==> src/rtl/prog_loader.sv <==
// Switch-panel program loader: debounces a push button and writes (or verifies)
// slide-switch words into a small program memory that the CPU fetches from.
module prog_loader #(
  parameter int DATA_W   = 8,
  parameter int ADDR_W   = 5,
  parameter int DEBOUNCE = 4
) (
  input  logic              clock,
  input  logic              reset,
  input  logic              prog_mode,
  input  logic              prog_btn_n,
  input  logic [DATA_W-1:0] prog_data,
  input  logic              verify,
  input  logic [ADDR_W-1:0] rd_addr,
  output logic [DATA_W-1:0] rd_data,
  output logic [ADDR_W-1:0] wr_addr,
  output logic [ADDR_W:0]   prog_count,
  output logic              full,
  output logic              mismatch,
  output logic              busy
);

  localparam int DEPTH = 1 << ADDR_W;
  localparam logic [7:0] DEB_LAST = 8'(DEBOUNCE - 1);

  typedef enum logic [1:0] {IDLE, DEB_PRESS, ACT, DEB_REL} state_e;

  state_e              state_q, state_d;
  logic [7:0]          debCnt_q, debCnt_d;
  logic                syncA_q, btnS_q;
  logic                modePrev_q;
  logic [ADDR_W-1:0]   wrAddr_q;
  logic [ADDR_W:0]     progCount_q;
  logic                full_q, mismatch_q;
  logic [DATA_W-1:0]   rdData_q;
  logic [DATA_W-1:0]   mem [DEPTH];
  logic                doAct, modeRise;

  // Synchronizer idles at 1 so reset looks like a released button.
  always_ff @(posedge clock) begin
    if (reset) begin
      syncA_q    <= 1'b1;
      btnS_q     <= 1'b1;
      modePrev_q <= 1'b0;
    end else begin
      syncA_q    <= prog_btn_n;
      btnS_q     <= syncA_q;
      modePrev_q <= prog_mode;
    end
  end

  always_ff @(posedge clock) begin
    if (reset) begin
      state_q  <= IDLE;
      debCnt_q <= '0;
    end else begin
      state_q  <= state_d;
      debCnt_q <= debCnt_d;
    end
  end

  always_comb begin
    state_d  = state_q;
    debCnt_d = debCnt_q;
    if (!prog_mode) begin
      state_d  = IDLE;
      debCnt_d = '0;
    end else begin
      unique case (state_q)
        IDLE: begin
          if (!btnS_q) begin
            state_d  = DEB_PRESS;
            debCnt_d = '0;
          end
        end
        DEB_PRESS: begin
          if (btnS_q)                   state_d  = IDLE;
          else if (debCnt_q == DEB_LAST) state_d  = ACT;
          else                          debCnt_d = debCnt_q + 8'd1;
        end
        ACT: begin
          state_d  = DEB_REL;
          debCnt_d = '0;
        end
        DEB_REL: begin
          // Any bounce low during release restarts the quiet-time count.
          if (!btnS_q)                   debCnt_d = '0;
          else if (debCnt_q == DEB_LAST) state_d  = IDLE;
          else                           debCnt_d = debCnt_q + 8'd1;
        end
        default: state_d = IDLE;
      endcase
    end
  end

  assign doAct    = (state_q == ACT) && prog_mode && !full_q;
  assign modeRise = prog_mode && !modePrev_q;

  always_ff @(posedge clock) begin
    if (reset) begin
      wrAddr_q    <= '0;
      progCount_q <= '0;
      full_q      <= 1'b0;
      mismatch_q  <= 1'b0;
      rdData_q    <= '0;
    end else begin
      rdData_q <= mem[rd_addr];
      if (modeRise) begin
        wrAddr_q    <= '0;
        progCount_q <= '0;
        full_q      <= 1'b0;
        mismatch_q  <= 1'b0;
      end else if (doAct) begin
        if (verify && (mem[wrAddr_q] != prog_data)) mismatch_q <= 1'b1;
        wrAddr_q    <= wrAddr_q + 1'b1;
        progCount_q <= progCount_q + 1'b1;
        if (wrAddr_q == {ADDR_W{1'b1}}) full_q <= 1'b1;
      end
    end
  end

  // Memory has no reset so a loaded program survives a CPU reset.
  always_ff @(posedge clock) begin
    if (doAct && !verify && !reset) mem[wrAddr_q] <= prog_data;
  end

  assign rd_data    = rdData_q;
  assign wr_addr    = wrAddr_q;
  assign prog_count = progCount_q;
  assign full       = full_q;
  assign mismatch   = mismatch_q;
  assign busy       = (state_q != IDLE);

endmodule

==> config.mk <==
export PLATFORM = ihp-sg13g2
export DESIGN_NAME = prog_loader
export DESIGN_NICKNAME = d
export VERILOG_FILES = /design/src/rtl/prog_loader.sv
export SDC_FILE = /design/constraint.sdc
export NUM_CORES = 1
export LEC_CHECK = 0
export BUFFER_PORTS_ARGS = -buffer_cell sg13g2_buf_2
export CAP_MARGIN = 10
export CELL_PAD_IN_SITES_DETAIL_PLACEMENT = 1
export CELL_PAD_IN_SITES_GLOBAL_PLACEMENT = 2
export CORE_MARGIN = 18
export CORE_UTILIZATION = 40
export CTS_CLUSTER_SIZE = 6
export DETAILED_ROUTE_END_ITERATION = 16
export PLACE_DENSITY = 0.8
export REMOVE_ABC_BUFFERS = 1
export SLEW_MARGIN = 20
export SYNTH_ARGS = -nofsm -noshare
export SYNTH_HDL_FRONTEND = slang
export SYNTH_SLANG_ARGS = --single-unit
==> constraint.sdc <==
create_clock -name clock -period 1.8 [get_ports clock]
set_clock_uncertainty 0.1 [all_clocks]
set_input_delay 0.18 -clock clock [delete_from_list [all_inputs] [get_ports clock]]
set_output_delay 0.18 -clock clock [all_outputs]
set_load 0.05 [all_outputs]
==> reports/summary.txt <==
via total after detailed routing: 10523
PD cells: 472 nW/µm²
CP max FO: 8
fin crit period: 1.79 ns
flop and latch count out of synthesis: 295
Worst Hold Path Cells: 2
sequential share of the synthesized area: 49.0%
core footprint: 72700 µm²
aggregate negative setup slack: 0 ns
height of the die: 307 µm
Hold Crit Endpoint: mem[24][2]
Routed Wire Length: 67600 µm
final design utilization: 48.4%
Crit. End Element: flip-flop
final layout net count: 1651
synthesis-to-finish area growth: 19.3%
first-pass GRT wire length: 97000 µm
Via-to-Cell Ratio: 6.42
number of core rows: 71
startpoint type of the worst setup path: flip-flop
Initial Util: 40.6%
worst hold slack: 0.0449 ns
final non-filler cell total: 1639
Worst Min Path Start: prog_data[2]
r2r endpoint: mismatch
average wire per cell in the routed design: 41.2 µm
combined area of all synthesized cells: 29500 µm²
via count of the first global-routing pass: 11551
WL Metal2: 35200 µm
highest metal layer used by the detailed router: Metal5
Fillers: 4398
leakage component of the power: 2450 nW
Pins Over Slew Limit: 0
number of instances in the placed design: 1564
longest individual stage delay on the worst path: 0.21 ns
die footprint: 94500 µm²
placed instance area: 32200 µm²
routability congestion estimate from global placement: 0.487
number of detailed-routing iterations run before antenna repair: 5
worst endpoint required time: 1.92 ns
fraction of post-synthesis cell area in the top cell type by area: 49.0%
Hold Violations, Final: 0
Worst-Skew Late Latency: 0.35 ns
top_reg_cell synth: sg13g2_dfrbpq_1
DR WL Metal4: 1530 µm
fin crit share: 99.6%
Max Cap Violations: 0
Root Driver: sg13g2_buf_8
run status: complete, no violations
cell types occupying the most area after synthesis: sg13g2_dfrbpq_1 49%, sg13g2_mux2_1 19%, sg13g2_mux4_1 16%
Worst Reg-to-Reg Cells: 10
total global-route track usage: 9.30%
Finished Cell Area: 35100 µm²
Max transition margin: 82.9%
DPL Wire Length: 51800 µm
Fmax: 558 MHz
maximum number of pins on one net before global-route repair: 9
Bufs on Longest Clock Path: 3
Synth warnings: 1
largest area contributor in the synthesized netlist: sg13g2_dfrbpq_1
clock-pin slew of the registers on the worst-case setup and hold paths: 0.03 ns
Worst Path Class, Setup: reg2reg
global route total overflow: 0
number of distinct library cells after synthesis: 41
cell count after synthesis: 1185
Max stage delay cell, worst path: sg13g2_dfrbpq_1
final antenna diode count: 0
TritonCTS Sinks: 295
maximum resistive drop on vdd: 13.0 mV
average cell area after synthesis: 24.9 µm²
I/O Pins: 40
classification of the worst-slack hold path: in2reg
RSZ-0062 raised after global routing: yes
data arrival time of the critical path: 1.92 ns
Metal3 routed WL: 30900 µm
number of well taps: 0
htree depth: 3
initial antenna violation count: 0
Port Buffers: 39
slew at the pin closest to its max-slew limit: 0.428 ns
CTS tree: built
Inserted Clock Buffers: 59
number of nets still failing antenna checks after routing: 0
First DRT Iteration DRCs: 512
DRC violation count after routing: 0
fraction of layout cells with a size suffix above 1: 14.6%
slack of the worst reg-to-reg path: 0.007 ns
number of max-fanout violations in the final report: 0
Horiz. Die Dim: 307 µm
worst-path cell chain: buf_8, buf_2, buf_4, mux2_1, o21ai_1, or4_1, nand3_1, xor2_1, nor4_1, a21oi_1
final setup violating endpoints: 0
## critical path, delay by kind of cell, from the launching register on
kind,cells,cell delay (ns)
compound gates,2,0.20
xor+xnor,1,0.12
buf+inv,3,0.41
flops,1,0.21
mux,1,0.19
simple gates,3,0.42
## Yosys cell counts (6+ instances only)
library cell and count:
sg13g2_buf_8 24, sg13g2_nor2_1 64, sg13g2_nand3_1 18, sg13g2_xor2_1 11, sg13g2_nand2_2 7, sg13g2_or2_1 6, sg13g2_nor3_1 10, sg13g2_dfrbpq_1 295
sg13g2_mux4_1 120, sg13g2_nor2b_1 7, sg13g2_o21ai_1 18, sg13g2_a21oi_1 21, sg13g2_mux2_2 8, sg13g2_buf_2 24, sg13g2_nor2_2 8, sg13g2_mux2_1 312
sg13g2_nand2_1 34, sg13g2_buf_1 62, sg13g2_nand4_1 6, sg13g2_buf_4 30, sg13g2_nor4_1 7, sg13g2_inv_1 11, sg13g2_and2_1 9, sg13g2_xnor2_1 10
sg13g2_nand2b_1 20, sg13g2_a22oi_1 12
## how the worst max path moves through the flow
stage / start / end / slack, ns / cells past startpoint
floorplan: flip-flop / mismatch / -1.10 / 7
global placement: flip-flop / mismatch / -0.1 / 8
detailed placement: flip-flop / mismatch / -0.11 / 8
CTS: flip-flop / mismatch / 0.006 / 8
global route: flip-flop / mismatch / -0.08 / 8
finish: flip-flop / mismatch / 0.007 / 10
## per-stage QoR
stage / total power, mW / setup WS (ns)
final: 16.6 / 0.00667
after global routing: 16.9 / -0.0803
after CTS: 16.6 / 0.00604
after detailed placement: 9.54 / -0.111
after global placement: 9.53 / -0.0985
after floorplan: 9.27 / -1.10
## cell usage in the layout (no fill, tap or decap), types with 9 or more instances in the layout
| cell type | n |
|---|---|
| sg13g2_and2_1 | 9 |
| sg13g2_buf_4 | 14 |
| sg13g2_tiehi | 295 |
| sg13g2_nand3_1 | 18 |
| sg13g2_xnor2_1 | 10 |
| sg13g2_buf_8 | 38 |
| sg13g2_xor2_1 | 11 |
| sg13g2_inv_1 | 12 |
| sg13g2_o21ai_1 | 18 |
| sg13g2_mux2_1 | 311 |
| sg13g2_nor3_1 | 9 |
| sg13g2_nand2b_1 | 20 |
| sg13g2_nor2_1 | 64 |
| sg13g2_buf_1 | 95 |
| sg13g2_nand2_1 | 34 |
| sg13g2_buf_16 | 56 |
| sg13g2_dfrbpq_1 | 293 |
| sg13g2_a22oi_1 | 12 |
| sg13g2_buf_2 | 92 |
| sg13g2_mux2_2 | 9 |
| sg13g2_mux4_1 | 120 |
| sg13g2_a21oi_1 | 21 |
## where the power goes
group | switching, mW | internal, mW
clock | 2.25 | 4.85
combinational | 0.294 | 0.258
sequential | 0.0155 | 8.92
## layer usage
layer | GRT usage (%) | vias up
Metal5 | 0 | -
Metal2 | 22.1 | 5089
Metal4 | 0.257 | 2
Metal3 | 15.5 | 130
Metal1 | - | 5302
## cells by family after synthesis
logic type	synth area share [%]
buf+inv	6.11
other cells	0.0246
xor+xnor	1.03
flops	49.0
compound gates	1.82
simple gates	6.69
mux	35.3
## sequential cells by signal, indices dropped and copies added, names as in the netlist, named ones only
name and count:
mem 256, debCnt_q 8, rd_data 8, prog_count 6, wr_addr 5, state_q 2, btnS_q 1, full 1
mismatch 1, modePrev_q 1, syncA_q 1
## repair_timing
action                     CTS  global route
hold endpoints to repair     9             0
pin swaps                    2             3
resized for setup            3             6
hold buffers                 4             0
setup buffers                0             4
setup endpoints to repair    1           105
## area by class of cell
class | count | area (µm²) | area share [%]
clock inverters | 2 | 16.3 | 0.0465
multi-input cells | 735 | 13200 | 37.6
flip-flops and latches | 295 | 14500 | 41.1
tie cells | 295 | 2140 | 6.09
inverters | 13 | 85.3 | 0.243
clock buffers | 65 | 2750 | 7.83
repair buffers | 234 | 2480 | 7.05
Note: power is estimated with default switching activity, not from simulation.
